==> config.mk <==
export PLATFORM = ihp-sg13g2
export DESIGN_NAME = fb_fill_arbiter
export DESIGN_NICKNAME = d
export VERILOG_FILES = /design/src/rtl/fb_fill_arbiter.sv
export SDC_FILE = /design/constraint.sdc
export NUM_CORES = 1
export LEC_CHECK = 0
export ABC_AREA = 1
export BUFFER_PORTS_ARGS = -buffer_cell sg13g2_buf_2
export CAP_MARGIN = 15
export CORE_ASPECT_RATIO = 0.9
export CORE_MARGIN = 24
export CORE_UTILIZATION = 40
export CTS_BUF_LIST = sg13g2_buf_16
export DETAILED_ROUTE_END_ITERATION = 6
export MAX_ROUTING_LAYER = Metal4
export PLACE_DENSITY_LB_ADDON = 0.2
export SETUP_SLACK_MARGIN = 0.4
export SYNTH_ARGS = -nofsm -noshare
export SYNTH_HDL_FRONTEND = slang
export SYNTH_SLANG_ARGS = --single-unit
==> constraint.sdc <==
create_clock -name ahb_clk -period 2.3 [get_ports ahb_clk]
set_clock_uncertainty 0.2 [all_clocks]
set_input_delay 0 -clock ahb_clk [delete_from_list [all_inputs] [get_ports ahb_clk]]
set_output_delay 0 -clock ahb_clk [all_outputs]
set_load 0.1 [all_outputs]
==> src/rtl/fb_fill_arbiter.sv <==
// Framebuffer write-port arbiter: a rectangle-free linear fill engine and
// the CPU share one registered word-write port, round-robin on contention.
//
// Ports:
//   ahb_clk, rst            sole clock, synchronous active-high reset
//   cpu_req/addr/wdata      CPU word write, held until cpu_gnt
//   cpu_gnt                 combinational accept of the CPU request
//   fill_start/base/len     one-cycle fill command, word base and count
//   fill_byte               gray value replicated into every byte
//   fill_wait_vblank, vblank  optionally defer the fill to blanking
//   fill_busy, fill_done    engine active / one-cycle completion pulse
//   fb_wen/waddr/wdata      registered framebuffer write port
module fb_fill_arbiter #(
  parameter int unsigned FB_AW      = 10,
  parameter int unsigned DATA_WIDTH = 32
) (
  input  logic                  ahb_clk,
  input  logic                  rst,
  input  logic                  cpu_req,
  input  logic [FB_AW-1:0]      cpu_addr,
  input  logic [DATA_WIDTH-1:0] cpu_wdata,
  output logic                  cpu_gnt,
  input  logic                  fill_start,
  input  logic [FB_AW-1:0]      fill_base,
  input  logic [FB_AW:0]        fill_len,
  input  logic [7:0]            fill_byte,
  input  logic                  fill_wait_vblank,
  input  logic                  vblank,
  output logic                  fill_busy,
  output logic                  fill_done,
  output logic                  fb_wen,
  output logic [FB_AW-1:0]      fb_waddr,
  output logic [DATA_WIDTH-1:0] fb_wdata
);

  typedef enum logic [1:0] {
    IDLE,
    WAIT_VB,
    FILL,
    DONE
  } state_t;

  localparam logic [FB_AW-1:0] ADDR_ONE = 1;
  localparam logic [FB_AW:0]   REM_ONE  = 1;

  state_t state_q;
  state_t state_d;

  logic [FB_AW-1:0]      ptr_q;
  logic [FB_AW:0]        rem_q;
  logic [7:0]            byte_q;
  logic [DATA_WIDTH-1:0] fill_word;

  // Set when the CPU took the most recent grant; the other side wins
  // the next tie.
  logic last_cpu_q;

  logic fill_req;
  logic cpu_win;
  logic fill_win;

  assign fill_word = DATA_WIDTH'({4{byte_q}});

  // The FILL state lingers one cycle with rem_q==0 so fill_busy covers
  // the last write landing on the port; no request is made then.
  assign fill_req = (state_q == FILL) && (rem_q != '0);

  always_comb begin
    cpu_win  = 1'b0;
    fill_win = 1'b0;
    if (!rst) begin
      cpu_win  = cpu_req && (!fill_req || !last_cpu_q);
      fill_win = fill_req && !cpu_win;
    end
  end

  assign cpu_gnt = cpu_win;

  always_comb begin
    state_d = state_q;
    unique case (state_q)
      IDLE: begin
        if (fill_start) begin
          if (fill_len == '0) begin
            state_d = DONE;
          end else if (fill_wait_vblank) begin
            state_d = WAIT_VB;
          end else begin
            state_d = FILL;
          end
        end
      end
      WAIT_VB: begin
        if (vblank) begin
          state_d = FILL;
        end
      end
      FILL: begin
        if (rem_q == '0) begin
          state_d = DONE;
        end
      end
      DONE: begin
        state_d = IDLE;
      end
      default: begin
        state_d = IDLE;
      end
    endcase
  end

  assign fill_busy = (state_q == WAIT_VB) ||
                     (state_q == FILL);
  assign fill_done = (state_q == DONE);

  always_ff @(posedge ahb_clk) begin
    if (rst) begin
      state_q <= IDLE;
    end else begin
      state_q <= state_d;
    end
  end

  // Fill parameters are captured only in IDLE, so a mid-fill
  // fill_start cannot disturb them.
  always_ff @(posedge ahb_clk) begin
    if (rst) begin
      ptr_q  <= '0;
      rem_q  <= '0;
      byte_q <= '0;
    end else if (state_q == IDLE) begin
      if (fill_start) begin
        ptr_q  <= fill_base;
        rem_q  <= fill_len;
        byte_q <= fill_byte;
      end
    end else if (fill_win) begin
      ptr_q <= ptr_q + ADDR_ONE;
      rem_q <= rem_q - REM_ONE;
    end
  end

  always_ff @(posedge ahb_clk) begin
    if (rst) begin
      last_cpu_q <= 1'b0;
    end else if (cpu_win || fill_win) begin
      last_cpu_q <= cpu_win;
    end
  end

  always_ff @(posedge ahb_clk) begin
    if (rst) begin
      fb_wen   <= 1'b0;
      fb_waddr <= '0;
      fb_wdata <= '0;
    end else begin
      fb_wen <= cpu_win || fill_win;
      unique case (1'b1)
        cpu_win: begin
          fb_waddr <= cpu_addr;
          fb_wdata <= cpu_wdata;
        end
        fill_win: begin
          fb_waddr <= ptr_q;
          fb_wdata <= fill_word;
        end
        default: begin
          fb_waddr <= fb_waddr;
          fb_wdata <= fb_wdata;
        end
      endcase
    end
  end

endmodule
# ---- Yosys cells after proc, flatten, opt, wreduce, memory -nomap -nowiden
# Cells that the tools add are included.
dict set report word_totals {
  word_cells 50
  ff_bits 75
  output_inout_bits 46
  memories 0
  latch_bits 0
  ramBits 0
  rom_bits 0
  in_bits 77
}
dict set report classes {
  multipliers 0
  eq_ne 6
  n_mux 16
  order_cmp 0
  add_sub_neg 2
  bitwise_logic 0
  div_mod_pow 0
  n_shift 0
  reduce_logical 18
}
# op count
set op_table {}
lappend op_table {{32-bit one-hot mux with 2 select lines} 1}
lappend op_table {{11-bit two-way mux} 3}
lappend op_table {{10-bit two-way mux} 3}
lappend op_table {{11-bit zero test} 2}
lappend op_table {{10-bit one-hot mux with 2 select lines} 1}
lappend op_table {{11-bit nonzero test} 1}
lappend op_table {{11-bit by 1-bit subtractor with 11-bit output (second input constant)} 1}
lappend op_table {{10-bit by 1-bit adder with 10-bit output (second input constant)} 1}
lappend op_table {{2-bit two-way mux} 5}
lappend op_table {{2-bit one-hot mux with 4 select lines} 1}
lappend op_table {{2-bit equality test (second input constant)} 2}
lappend op_table {{2-bit != test (second input constant)} 2}
lappend op_table {{2-bit AND reduction} 2}
lappend op_table {{2-bit nonzero test} 2}
lappend op_table {{1-bit logical AND} 3}
lappend op_table {{1-bit zero test} 3}
lappend op_table {{1-bit logical OR} 3}
lappend op_table {{3-bit AND reduction} 1}
lappend op_table {{2-bit by 1-bit equality test with 1-bit output (second input constant)} 1}
lappend op_table {{2-bit zero test} 1}
lappend op_table {{1-bit two-way mux} 2}
lappend op_table {{2-bit by 1-bit != test with 1-bit output (second input constant)} 1}

# ---- Depth between registers and ports, before layout
# Gate-level depths: netlist of the first run.
dict set report depth {
  depth_word 10
  mapped_depth 13
  depth_no_buf 12
}

# ---- Worst setup path before layout of the first run
# No wires, ideal clock.
dict set report synth_path {
  path_type {flip-flop to flip-flop}
  from {register rem_q[0]}
  to {register fb_wdata[0]}
  n_path_buf 1
  stages_incl_launch_ff 12
  slack_ns 0.544
  t_arrival_ns 1.438
  setup_ns 0.118
  period_less_slack_ns 1.756
  required_ns 1.982
  path_cell_list {dfrbpq_1 nor2_2 nand4_1 nor4_2 nand4_1 nand3_1 nand3_1 buf_4 inv_2 a21oi_1 nor2b_1 nor2_1}
}
dict set report synth_between {
  word_cells_on_any_way 11
  cone_classes {mux: 3; reduce/logical: 8}
}
# element line_no
set synth_lines {}
lappend synth_lines {{from (decl)} 50} ;# logic [FB_AW:0] rem_q;
lappend synth_lines {{from (signal assigned)} 134} ;# rem_q <= fill_len;
lappend synth_lines {{from (signal assigned)} 139} ;# rem_q <= rem_q - REM_ONE;
lappend synth_lines {{11-bit nonzero test *} 66} ;# assign fill_req = (state_q == FILL) && (rem_q != '0);
lappend synth_lines {{1-bit logical AND *} 66}
lappend synth_lines {{1-bit zero test *} 72} ;# cpu_win = cpu_req && (!fill_req || !last_cpu_q);
lappend synth_lines {{1-bit logical OR *} 72}
lappend synth_lines {{1-bit logical AND *} 72}
lappend synth_lines {{1-bit two-way mux *} 71} ;# if (!rst) begin
lappend synth_lines {{net cpu_gnt} 22} ;# output logic cpu_gnt,
lappend synth_lines {{32-bit one-hot mux with 2 select lines or 2-bit nonzero test (tied branches)} n/a}
lappend synth_lines {{to (signal assigned)} 161} ;# fb_wdata <= cpu_wdata;
lappend synth_lines {{to (signal assigned)} 165} ;# fb_wdata <= fill_word;
lappend synth_lines {{to (signal assigned)} 169} ;# fb_wdata <= fb_wdata;
lappend synth_lines {{to (decl)} 33} ;# output logic [DATA_WIDTH-1:0] fb_wdata
# Mark *: on every way through the listed nets, which the timed path passes. The rest lies on a longest branch.
# A chain may end at the register's enable or synchronous reset.

# ---- Worst setup path in the final report of the first run
dict set report layout_path {
  from {register rem_q[1]}
  to {register rem_q[9]}
}
dict set report layout_between {
  elab_chain_len 10
  word_cells_on_any_way 13
  cone_classes {add/sub: 1; mux: 3; reduce/logical: 9}
}
# element line_no
set layout_rtl {}
lappend layout_rtl {{11-bit nonzero test} 66}
lappend layout_rtl {{1-bit logical AND} 66}
lappend layout_rtl {{1-bit zero test} 72}
lappend layout_rtl {{1-bit logical OR} 72}
lappend layout_rtl {{1-bit logical AND} 72}
lappend layout_rtl {{1-bit zero test} 73} ;# fill_win = fill_req && !cpu_win;
lappend layout_rtl {{1-bit logical AND} 73}
lappend layout_rtl {{1-bit two-way mux} 71}
lappend layout_rtl {{2-bit nonzero test (no source line)} n/a}
lappend layout_rtl {{2-bit AND reduction (no source line)} n/a}
# Parallel ways exist; a longest one is shown, timed or not. The select of a mux whose other input is x is not followed.

==> results of run 1 <==
worst paths after layout:
kind / endpoint
setup reg to reg: rem_q[9]
hold / removal: rem_q[6]
hold reg to reg: rem_q[9]
setup / recovery: rem_q[9]
area by class of cell:
class	instances	area (um^2)
sequential	75	3680
clock inverter	5	27.2
timing repair buffer	286	3630
fill	1030	6830
tie	75	544
inverter	71	392
clock buffer	17	771
multi-input combinational	447	4000
layer usage:
metal	track usage, %	vias to the layer above
Metal1	-	2625
Metal2	18.6	2067
Metal3	11.6	67
Metal4	0	0
Metal5	-	-
power by group:
group / switching (mW) / internal, mW / total, mW
combinational: 0.940 / 0.637 / 1.58
sequential: 0.0868 / 2.03 / 2.12
clock: 0.453 / 1.07 / 1.52
total: 1.48 / 3.74 / 5.22
layout by cell type, fill, tap and decap left out, types with 2 or more instances in the layout:
cell type and instances:
dlygate4sd3_1 83, nor4_1 2, nor2b_1 53, nor2b_2 4
inv_1 75, o21ai_1 19, a21oi_2 8, nand4_1 2
buf_2 134, xnor2_1 5, nor3_1 3, tiehi 75
dfrbpq_2 2, a21oi_1 27, nor2_2 22, buf_4 8
nand2_2 49, buf_8 14, nor2_1 74, nand3_1 65
buf_1 39, dfrbpq_1 73, nand2_1 105, buf_16 24
xor2_1 3
registers in the layout (all words and copies together) (netlist names):
register and flops:
fb_wen 1, ptr_q 10, fb_waddr 10, fb_wdata 32, rem_q 11, last_cpu_q 1
state_q 2, byte_q 8
kinds of logic after synthesis:
group                  after synthesis  synth area share, %
AND/OR/NAND/NOR                    385                 37.8
buffers and inverters              110                 9.52
flip-flops                          75                 45.1
AO/OA/AOI/OAI                       54                 6.02
XOR/XNOR                             8                 1.43
other                                1               0.0892
metrics by stage:
stage	total power, mW	hold WS (ps)
2_1_floorplan	3.04	-144
3_3_place_gp	3.30	-43.2
3_5_place_dp	3.32	-43.2
4_1_cts	5.00	34.4
5_1_grt	5.45	111
6_report	5.22	86.4
worst min-delay path, cell delays in order:
cell and delay, ps:
buf_2 70, inv_1 120, buf_1 170, nand2_2 60, nor2_2 30
repair_timing:
action,4_1_cts,5_1_grt
hold endpoints to repair,74,0
hold buffers,84,0
setup buffers,9,18
gates resized for setup,24,146
endpoints found under the setup margin,64,67
pin swaps,4,34
gates cloned,0,0
==> summary.md, run 1 <==
| Metric | Value |
|---|---|
| Run status | `finished with violations` |
| Violated checks | `fanout limit` |
| Metal3 routed WL | `8630 um` |
| Bufs on Longest Clock Path | `2` |
| Kind of path behind the tightest hold check | `in -> reg` |
| Number of library cell types mapped by synthesis | `25` |
| Arrival @ worst endpoint | `1780 ps` |
| Clock latency on the worst-skew pair | `210 ps` |
| # H-tree levels | `4` |
| Max-Cap Viols | `0` |
| Number of pins exceeding their max-slew limit in the final report | `0` |
| Top cells by area, synth | `dfrbpq_1 45%, nand2_1 13%, nor2_1 8.5%, nand3_1 7.2%, nor2b_1 6.4%` |
| RSZ-0062 raised after global routing | `yes` |
| Wire length of the first global-routing pass | `31,100 um` |
| Crit share post-route | `82.2%` |
| CTS tree | `done` |
| Worst R2R Start | `rem_q[1]` |
| Router iterations before antenna repair | `4` |
| Worst min-delay path startpoint | `rst` |
| Minimum setup slack among reg-to-reg paths | `410 ps` |
| Final RePlAce weighted congestion | `0.647` |
| Number of antenna violations at the first check in global routing | `0` |
| Std-Cell Rows | `35` |
| Mean post-synth cell area | `12.9 um^2` |
| Required time of the critical path | `2190 ps` |
| Library cell used as clock root buffer | `buf_16` |
| Top-Level Pins | `123` |
| Relative slew slack | `89.5%` |
| Origin of the worst setup path | `rem_q[1]` |
| Final ANT Viol Nets | `0` |
| Vias after detailed routing | `4,759` |
| Final Util | `65.6%` |
| Total negative slack | `0 ps` |
| Highest metal layer with signal wires | `Metal4` |
| Placed Instances | `843` |
| Largest area contributor in the netlist | `dfrbpq_1` |
| Setup ws final | `409 ps` |
| F_max | `0.529 GHz` |
| Number of standard cells after synthesis | `633` |
| Max stage delay cell, worst path | `nand4_1` |
| Die Width | `198 um` |
| Critical path buffer and inverter count | `2` |
| Post-DR wirelength/cell | `21.1 um` |
| Number of well taps | `0` |
| Num Clock Sinks | `75` |
| Worst Tran Pin Value | `264 ps` |
| Total Metal4 wirelength after detailed routing | `353 um` |
| Crit. path cell count | `13` |
| Final min period | `1890 ps` |
| Share of the yosys chip area belonging to registers | `45.1%` |
| Via density | `4.88` |
| Fraction of final layout cells sized beyond drive strength 1 | `27.6%` |
| List of most frequent post-synthesis cells | `151 x nand2_1, 95 x nor2_1, 75 x dfrbpq_1` |
| HPWL after detailed placement | `14,900 um` |
| CP Class | `reg -> reg` |
| Die span in y | `183 um` |
| Power Dens Cells | `400 mW/mm^2` |
| Register bit total from synthesis | `75` |
| Number of buffers added by the clock tree synthesis step | `17` |
| Gr usage total | `10.2%` |
| Post-placement setup slack | `189 ps` |
| Clock-pin slew on the worst setup and hold paths | `20 ps` |
| Number of standard cells in the final layout excluding fillers | `976` |
| Number of DRC violations after detailed-routing iteration 0 | `178` |
| Reported leakage power | `533 nW` |
| Number of diodes | `0` |
| Total DRC errors in the routed layout | `0` |
| Area of all placed cells without fillers | `0.0130 mm^2` |
| Dominant delay contributor by cell family on the critical path | `simple AND/OR/NAND/NOR gates` |
| Worst reg-to-reg path cell count | `13` |
| Area added between synthesis and finish | `60.2%` |
| Vias in the first global route | `5,012` |
| Maximum vdd drop | `6.19 mV` |
| Maximum net fanout on the critical path | `6` |
| Count of cells along the worst hold path | `5` |
| Startpoint type of the worst setup path | `flip-flop` |
| Final Hold Fails | `0` |
| Pin count of the biggest net entering global routing | `17` |
| Total overflow reported by the global router | `0` |
| Nets | `1,050` |
| Post-synth top area share | `45.1%` |
| Effective utilization at floorplan | `40.9%` |
| Critical-path cell list | `nor2_2, nand4_1, nor4_2, nand4_1, nand3_1, nand2_2, nand2_2, nand2_2, buf_8, buf_8, nand2_2, nand2_2, nor2_1` |
| Slowest stage delay, CP | `230 ps` |
| Most frequently used cell type in the post-synthesis netlist | `nand2_1` |
| Setup-failing EPs final | `0` |
| Quantity of I/O buffers inserted on ports | `122` |
| Core region area | `0.0199 mm^2` |
| Die Outline Area | `0.0364 mm^2` |
| CP most frequent cell | `nand2_2` |
| Dominant register cell in the synthesized netlist | `dfrbpq_1` |
| Final wirelength | `20,600 um` |
| Capturing element type of the critical path | `flip-flop` |
| Wl on Metal2 | `11,600 um` |
| Netlist area before placement | `0.00814 mm^2` |
| Area after DPL | `0.00979 mm^2` |
| Pins over their fanout limit | `1` |
| Synthesis warning total | `1` |
Note: power is estimated with default switching activity, not from simulation.
==> inputs of run 2 (changes only) <==
==> constraint.sdc (replaced) <==
create_clock -name ahb_clk -period 1.7 [get_ports ahb_clk]
set_clock_uncertainty 0.2 [all_clocks]
set_input_delay 0 -clock ahb_clk [delete_from_list [all_inputs] [get_ports ahb_clk]]
set_output_delay 0 -clock ahb_clk [all_outputs]
set_load 0.1 [all_outputs]
==> summary.md, run 2 (same netlist as run 1, synthesis figures left out) <==
| Metric | Value |
|---|---|
| Clock latency on the worst-skew pair | `210 ps (about the same)` |
| Setup-failing EPs final | `64 (was 0)` |
| Final min period | `1870 ps (was 1890 ps)` |
| Area of all placed cells without fillers | `0.0140 mm^2 (was 0.0130 mm^2)` |
| Power, Total | `7.30 mW (was 5.22 mW)` |
| Number of well taps | `0 (unchanged)` |
| Die span in y | `183 um (unchanged)` |
| Total overflow reported by the global router | `0 (unchanged)` |
| Number of antenna violations at the first check in global routing | `0 (unchanged)` |
| Vias in the first global route | `5,026 (was 5,012)` |
| Router iterations before antenna repair | `4 (unchanged)` |
| Wire length of the first global-routing pass | `33,100 um (was 31,100 um)` |
| Maximum vdd drop | `8.65 mV (was 6.19 mV)` |
| Area added between synthesis and finish | `72.1% (was 60.2%)` |
| Capturing element type of the critical path | `flip-flop (unchanged)` |
| F_max | `0.534 GHz (was 0.529 GHz)` |
| Nets | `1,065 (was 1,050)` |
| CP Class | `reg -> reg (unchanged)` |
| Dominant delay contributor by cell family on the critical path | `simple AND/OR/NAND/NOR gates (unchanged)` |
| Max stage delay cell, worst path | `nand4_1 (unchanged)` |
| Arrival @ worst endpoint | `1770 ps (was 1780 ps)` |
| Startpoint type of the worst setup path | `flip-flop (unchanged)` |
| Quantity of I/O buffers inserted on ports | `122 (unchanged)` |
| Fraction of final layout cells sized beyond drive strength 1 | `34.6% (was 27.6%)` |
| Final RePlAce weighted congestion | `0.662 (was 0.647)` |
| Core region area | `0.0199 mm^2 (unchanged)` |
| Registers with the most flip-flops | `fb_wdata: 32 flops, rem_q: 11 flops (unchanged)` |
| Bufs on Longest Clock Path | `2 (unchanged)` |
| Final Util | `70.5% (was 65.6%)` |
| Most frequent standard cell in the layout excluding fill and tap cells | `buf_2 (unchanged)` |
| Std-Cell Rows | `35 (unchanged)` |
| Gr usage total | `11.0% (was 10.2%)` |
| CTS tree | `done (unchanged)` |
| HPWL after detailed placement | `15,500 um (was 14,900 um)` |
| Clock-pin slew on the worst setup and hold paths | `20 ps (about the same)` |
| Library cell used as clock root buffer | `buf_16 (unchanged)` |
| # H-tree levels | `4 (unchanged)` |
| Post-DR wirelength/cell | `21.9 um (was 21.1 um)` |
| Top-Level Pins | `123 (unchanged)` |
| Number of pins exceeding their max-slew limit in the final report | `0 (unchanged)` |
| RSZ-0062 raised after global routing | `yes (unchanged)` |
| Effective utilization at floorplan | `40.9% (unchanged)` |
| Maximum net fanout on the critical path | `8 (was 6)` |
| Power Dens Cells | `521 mW/mm^2 (was 400 mW/mm^2)` |
| Total negative slack | `-7800 ps (was 0 ps)` |
| Worst Tran Pin Value | `306 ps (was 264 ps)` |
| Total DRC errors in the routed layout | `0 (unchanged)` |
| Num Clock Sinks | `75 (unchanged)` |
| Critical-path cell list | `nor2_2, nand4_1, nor4_2, nand4_1, nand3_1, nand2_2, nand2_2, buf_8, buf_16, buf_16, nand3_1, nand2_1, nor2_2 (was nor2_2, nand4_1, nor4_2, nand4_1, nand3_1, nand2_2, nand2_2, nand2_2, buf_8, buf_8, nand2_2, nand2_2, nor2_1)` |
| Final ANT Viol Nets | `0 (unchanged)` |
| Number of DRC violations after detailed-routing iteration 0 | `221 (was 178)` |
| Reported leakage power | `507 nW (was 533 nW)` |
| Number of diodes | `0 (unchanged)` |
| Required time of the critical path | `1590 ps (was 2190 ps)` |
| Setup ws final | `-174 ps (was 409 ps)` |
| Pin count of the biggest net entering global routing | `17 (unchanged)` |
| Number of standard cells in the final layout excluding fillers | `1,001 (was 976)` |
| Register bank with the most flops | `fb_wdata (unchanged)` |
| Pins over their fanout limit | `1 (unchanged)` |
| Critical path buffer and inverter count | `3 (was 2)` |
| Final Hold Fails | `0 (unchanged)` |
| Die Width | `198 um (unchanged)` |
| Number of buffers added by the clock tree synthesis step | `17 (unchanged)` |
| Relative slew slack | `87.8% (was 89.5%)` |
| Kind of path behind the tightest hold check | `in -> reg (unchanged)` |
| Die Outline Area | `0.0364 mm^2 (unchanged)` |
| Placed Instances | `869 (was 843)` |
| Area after DPL | `0.0103 mm^2 (was 0.00979 mm^2)` |
| Max-Cap Viols | `0 (unchanged)` |
| Slowest stage delay, CP | `230 ps (about the same)` |
| Run status | `finished with violations (unchanged)` |
| Max reg flops | `32 (unchanged)` |
| Violated checks | `fanout limit, setup timing (was fanout limit)` |
| Final wirelength | `21,900 um (was 20,600 um)` |
| Crit share post-route | `110% (was 82.2%)` |
| Vias after detailed routing | `4,929 (was 4,759)` |
| Via density | `4.92 (was 4.88)` |
| Leading cell types in the layout, fill and taps excluded | `133 x buf_2, 83 x inv_1, 77 x nand2_1, 77 x nand2_2, 77 x dlygate4sd3_1 (was 134 x buf_2, 105 x nand2_1, 83 x dlygate4sd3_1, 75 x inv_1, 75 x tiehi)` |
[run 2: cell count changes in the layout (fill, tap and decap cells not counted), moves of 11 or more]
| cell | previous run | this run |
|---|---|---|
| nor2b_2 | 4 | 24 |
| nor2b_1 | 53 | 33 |
| nand2_2 | 49 | 77 |
| buf_16 | 24 | 40 |
| nor2_2 | 22 | 33 |
| nand2_1 | 105 | 77 |
| nor2_1 | 74 | 63 |
[run 2: timing repair]
action | in CTS | in global routing
setup endpoints to repair | 72 | 70
gates resized for setup | 133 | 78
setup buffers | 14 | 9
hold buffers | 77 | 0
hold endpoints to repair | 74 | 0
pin swaps | 39 | 45
[run 2: power breakdown]
group	switching (mW)	internal, mW
registers	0.108	2.75
clock network	0.629	1.47
logic	1.35	0.995
[run 2: layer usage]
layer / vias up / wire, um / track usage, %
Metal5: - / 0 / -
Metal4: 0 / 721 / 0.220
Metal3: 117 / 8820 / 11.8
Metal2: 2142 / 12300 / 20.7
Metal1: 2670 / - / -
[run 2: area by class of cell]
cell class                 instances  area, um^2
fill                             928        5870
timing repair buffer             301        4320
multi-input combinational        447        4200
sequential                        75        3680
clock buffer                      17         771
tie                               75         544
inverter                          71         403
clock inverter                    15        81.6
[run 2: worst reg2reg max path, stage delays in order, from the launching register on]
cell	delay, ps
dfrbpq_2	180
nor2_2	60
nand4_1	150
nor4_2	170
nand4_1	230
nand3_1	120
nand2_2	80
nand2_2	90
buf_8	100
buf_16	90
buf_16	80
nand3_1	80
nand2_1	70
nor2_2	50
[run 2: metrics by stage]
| stage | setup slack, ps | hold slack [ps] |
|---|---|---|
| 3_5_place_dp | -113 | -30.5 |
| 4_1_cts | -96.3 | 0.0170 |
| 5_1_grt | -292 | 18.5 |
| 3_3_place_gp | -21.3 | -37.1 |
| 2_1_floorplan | 62.1 | -144 |
| 6_report | -174 | 22.8 |
[run 2: path summary, 6_finish.rpt]
kind | cells after the start | startpoint | to | slack (ps)
max | 13 | rem_q[0] | fb_wdata[11] | -170
min | 5 | rst | ptr_q[9] | 20
max reg2reg | 13 | rem_q[0] | fb_wdata[11] | -170
min reg2reg | 2 | byte_q[6] | byte_q[6] | 90
==> inputs of run 3 (changes only) <==
--- a/config.mk
+++ b/config.mk
@@ -16,6 +16,7 @@
 export MAX_ROUTING_LAYER = Metal4
 export PLACE_DENSITY_LB_ADDON = 0.2
 export SETUP_SLACK_MARGIN = 0.4
+export SLEW_MARGIN = 20
 export SYNTH_ARGS = -nofsm -noshare
 export SYNTH_HDL_FRONTEND = slang
 export SYNTH_SLANG_ARGS = --single-unit
==> constraint.sdc (replaced) <==
create_clock -name ahb_clk -period 1.7 [get_ports ahb_clk]
set_clock_uncertainty 0.2 [all_clocks]
set_input_delay 0.255 -clock ahb_clk [delete_from_list [all_inputs] [get_ports ahb_clk]]
set_output_delay 0.255 -clock ahb_clk [all_outputs]
set_load 0.1 [all_outputs]
==> summary.md, run 3 (same netlist as run 1, synthesis figures left out) <==
| Metric | Value |
|---|---|
| # H-tree levels | `4 (unchanged)` |
| Final wirelength | `20,900 um (was 21,900 um)` |
| Library cell used as clock root buffer | `buf_16 (unchanged)` |
| Router iterations before antenna repair | `4 (unchanged)` |
| Vias after detailed routing | `4,659 (was 4,929)` |
| Power Dens Cells | `564 mW/mm^2 (was 521 mW/mm^2)` |
| Minimum setup slack among reg-to-reg paths | `-400 ps (was -170 ps)` |
| Final ANT Viol Nets | `0 (unchanged)` |
| Total overflow reported by the global router | `0 (unchanged)` |
| CTS tree | `done (unchanged)` |
| Setup-failing EPs final | `66 (was 64)` |
| Dominant delay contributor by cell family on the critical path | `buffers and inverters (was simple AND/OR/NAND/NOR gates)` |
| Number of diodes | `0 (unchanged)` |
| RSZ-0062 raised after global routing | `yes (unchanged)` |
| Maximum vdd drop | `16.1 mV (was 8.65 mV)` |
| Most frequent standard cell in the layout excluding fill and tap cells | `buf_2 (unchanged)` |
| Max stage delay cell, worst path | `dfrbpq_1 (was nand4_1)` |
| Core region area | `0.0199 mm^2 (unchanged)` |
| Die Width | `198 um (unchanged)` |
| CP most frequent cell | `buf_1` |
| Capturing element type of the critical path | `flip-flop (unchanged)` |
| Via density | `4.93 (was 4.92)` |
| Count of cells along the worst hold path | `4 (was 5)` |
| Vias in the first global route | `4,854 (was 5,026)` |
| Maximum net fanout on the critical path | `3 (was 8)` |
| Number of antenna violations at the first check in global routing | `0 (unchanged)` |
| F_max | `0.476 GHz (was 0.534 GHz)` |
| Number of well taps | `0 (unchanged)` |
| Max reg flops | `32 (unchanged)` |
| Final min period | `2100 ps (was 1870 ps)` |
| Area after DPL | `0.0102 mm^2 (was 0.0103 mm^2)` |
| Leading cell types in the layout, fill and taps excluded | `135 x buf_2, 83 x nand2_1, 82 x inv_1, 75 x tiehi (was 133 x buf_2, 83 x inv_1, 77 x nand2_1, 77 x nand2_2, 77 x dlygate4sd3_1)` |
| Num Clock Sinks | `75 (unchanged)` |
| Area added between synthesis and finish | `60.7% (was 72.1%)` |
| Wire length of the first global-routing pass | `31,300 um (was 33,100 um)` |
| Run status | `finished with violations (unchanged)` |
| Total DRC errors in the routed layout | `0 (unchanged)` |
| Setup ws final | `-402 ps (was -174 ps)` |
| Number of pins exceeding their max-slew limit in the final report | `0 (unchanged)` |
| Relative slew slack | `89.1% (was 87.8%)` |
| Bufs on Longest Clock Path | `2 (unchanged)` |
| Die span in y | `183 um (unchanged)` |
| Registers with the most flip-flops | `fb_wdata: 32 flops, rem_q: 11 flops (unchanged)` |
| Number of DRC violations after detailed-routing iteration 0 | `275 (was 221)` |
| HPWL after detailed placement | `15,400 um (was 15,500 um)` |
| Max-Cap Viols | `0 (unchanged)` |
| Reported leakage power | `541 nW (was 507 nW)` |
| Quantity of I/O buffers inserted on ports | `122 (unchanged)` |
| Die Outline Area | `0.0364 mm^2 (unchanged)` |
| Worst reg-to-reg path cell count | `24 (was 13)` |
| Arrival @ worst endpoint | `1990 ps (was 1770 ps)` |
| Clock latency on the worst-skew pair | `210 ps (about the same)` |
| Pins over their fanout limit | `1 (unchanged)` |
| Fraction of final layout cells sized beyond drive strength 1 | `35.7% (was 34.6%)` |
| Slowest stage delay, CP | `180 ps (was 230 ps)` |
| Post-DR wirelength/cell | `22.1 um (was 21.9 um)` |
| Nets | `1,009 (was 1,065)` |
| Final Hold Fails | `0 (unchanged)` |
| Gr usage total | `10.5% (was 11.0%)` |
| Crit. path cell count | `24 (was 13)` |
| Startpoint type of the worst setup path | `flip-flop (unchanged)` |
| Kind of path behind the tightest hold check | `in -> reg (unchanged)` |
| Register bank with the most flops | `fb_wdata (unchanged)` |
| Area of all placed cells without fillers | `0.0131 mm^2 (was 0.0140 mm^2)` |
| Top-Level Pins | `123 (unchanged)` |
| Final RePlAce weighted congestion | `0.664 (was 0.662)` |
| Crit share post-route | `124% (was 110%)` |
| CP Class | `reg -> reg (unchanged)` |
| Effective utilization at floorplan | `40.9% (unchanged)` |
| Critical-path cell list | `inv_1, nand4_1, buf_1, buf_1, buf_1, buf_1, buf_1, buf_1, buf_2, buf_2, buf_1, buf_1, buf_2, buf_8, nor2_2, inv_2, nor2_2, inv_2, nand2_2, nand3_1, o21ai_1, nand2_1, nand2_2, nor2_2 (was nor2_2, nand4_1, nor4_2, nand4_1, nand3_1, nand2_2, nand2_2, buf_8, buf_16, buf_16, nand3_1, nand2_1, nor2_2)` |
| Clock-pin slew on the worst setup and hold paths | `20 ps (about the same)` |
| Pin count of the biggest net entering global routing | `17 (unchanged)` |
| Number of buffers added by the clock tree synthesis step | `17 (unchanged)` |
| Critical path buffer and inverter count | `15 (was 3)` |
| Std-Cell Rows | `35 (unchanged)` |
| Worst Tran Pin Value | `273 ps (was 306 ps)` |
| Violated checks | `fanout limit, setup timing (unchanged)` |
| Required time of the critical path | `1590 ps (about the same)` |
| Post-placement setup slack | `-148 ps (was -113 ps)` |
==> run 3: per-layer routing <==
metal | routed length [um] | track usage (%)
Metal2 | 11700 | 19.5
Metal3 | 8580 | 11.4
Metal4 | 598 | 0.146
Metal5 | 0 | -
==> run 3: path summary, 6_finish.rpt <==
check	startpoint	to
max	rem_q[3]	rem_q[7]
min	vblank	state_q[0]
max reg2reg	rem_q[3]	rem_q[7]
min reg2reg	byte_q[1]	byte_q[1]
==> run 3: worst reg2reg max path, stage delays in order (launching register included) <==
cell      delay, ps
dfrbpq_1        180
inv_1            50
nand4_1         150
buf_1           100
buf_1            60
buf_1            60
buf_1            60
buf_1            60
buf_1            70
buf_2            70
buf_2            70
buf_1            60
buf_1            60
buf_2            80
buf_8            70
nor2_2           50
inv_2            40
nor2_2           50
inv_2            40
nand2_2          30
nand3_1         100
o21ai_1          90
nand2_1          90
nand2_2          50
nor2_2           40
==> run 3: repair_timing <==
action / in CTS / in global routing
hold buffers: 1 / 0
endpoints found under the hold margin: 2 / 0
pin swaps: 35 / 61
setup buffers: 30 / 9
gates resized for setup: 124 / 118
setup endpoints to repair: 73 / 77
==> run 3: layout make-up <==
cell class                      count  area [um^2]
Fill cell                        1006         6800
Multi-Input combinational cell    447         4140
Sequential cell                    75         3680
Timing Repair Buffer              245         3460
Clock buffer                       17          771
Tie cell                           75          544
Inverter                           71          405
Clock inverter                     15         81.6
==> run 3: where the power goes <==
| group | switching, mW | internal [mW] |
|---|---|---|
| Sequential | 0.109 | 2.75 |
| Combinational | 1.38 | 1.03 |
| Clock | 0.639 | 1.47 |
| Total | 2.13 | 5.25 |
==> run 3: stage by stage <==
stage                     setup TNS (ps)  total power, mW  utilization (%)  instances  hold WS (ps)
after floorplan                        0             4.14                -        707          69.2
after global placement             -1490             4.56             51.5        873          82.8
after detailed placement           -6020             4.59             51.5        873          85.2
after CTS                          -7510             7.10             60.7        936          38.5
after global routing              -29730             7.70             65.8        945          45.2
final                             -21060             7.38             65.8        945          47.6
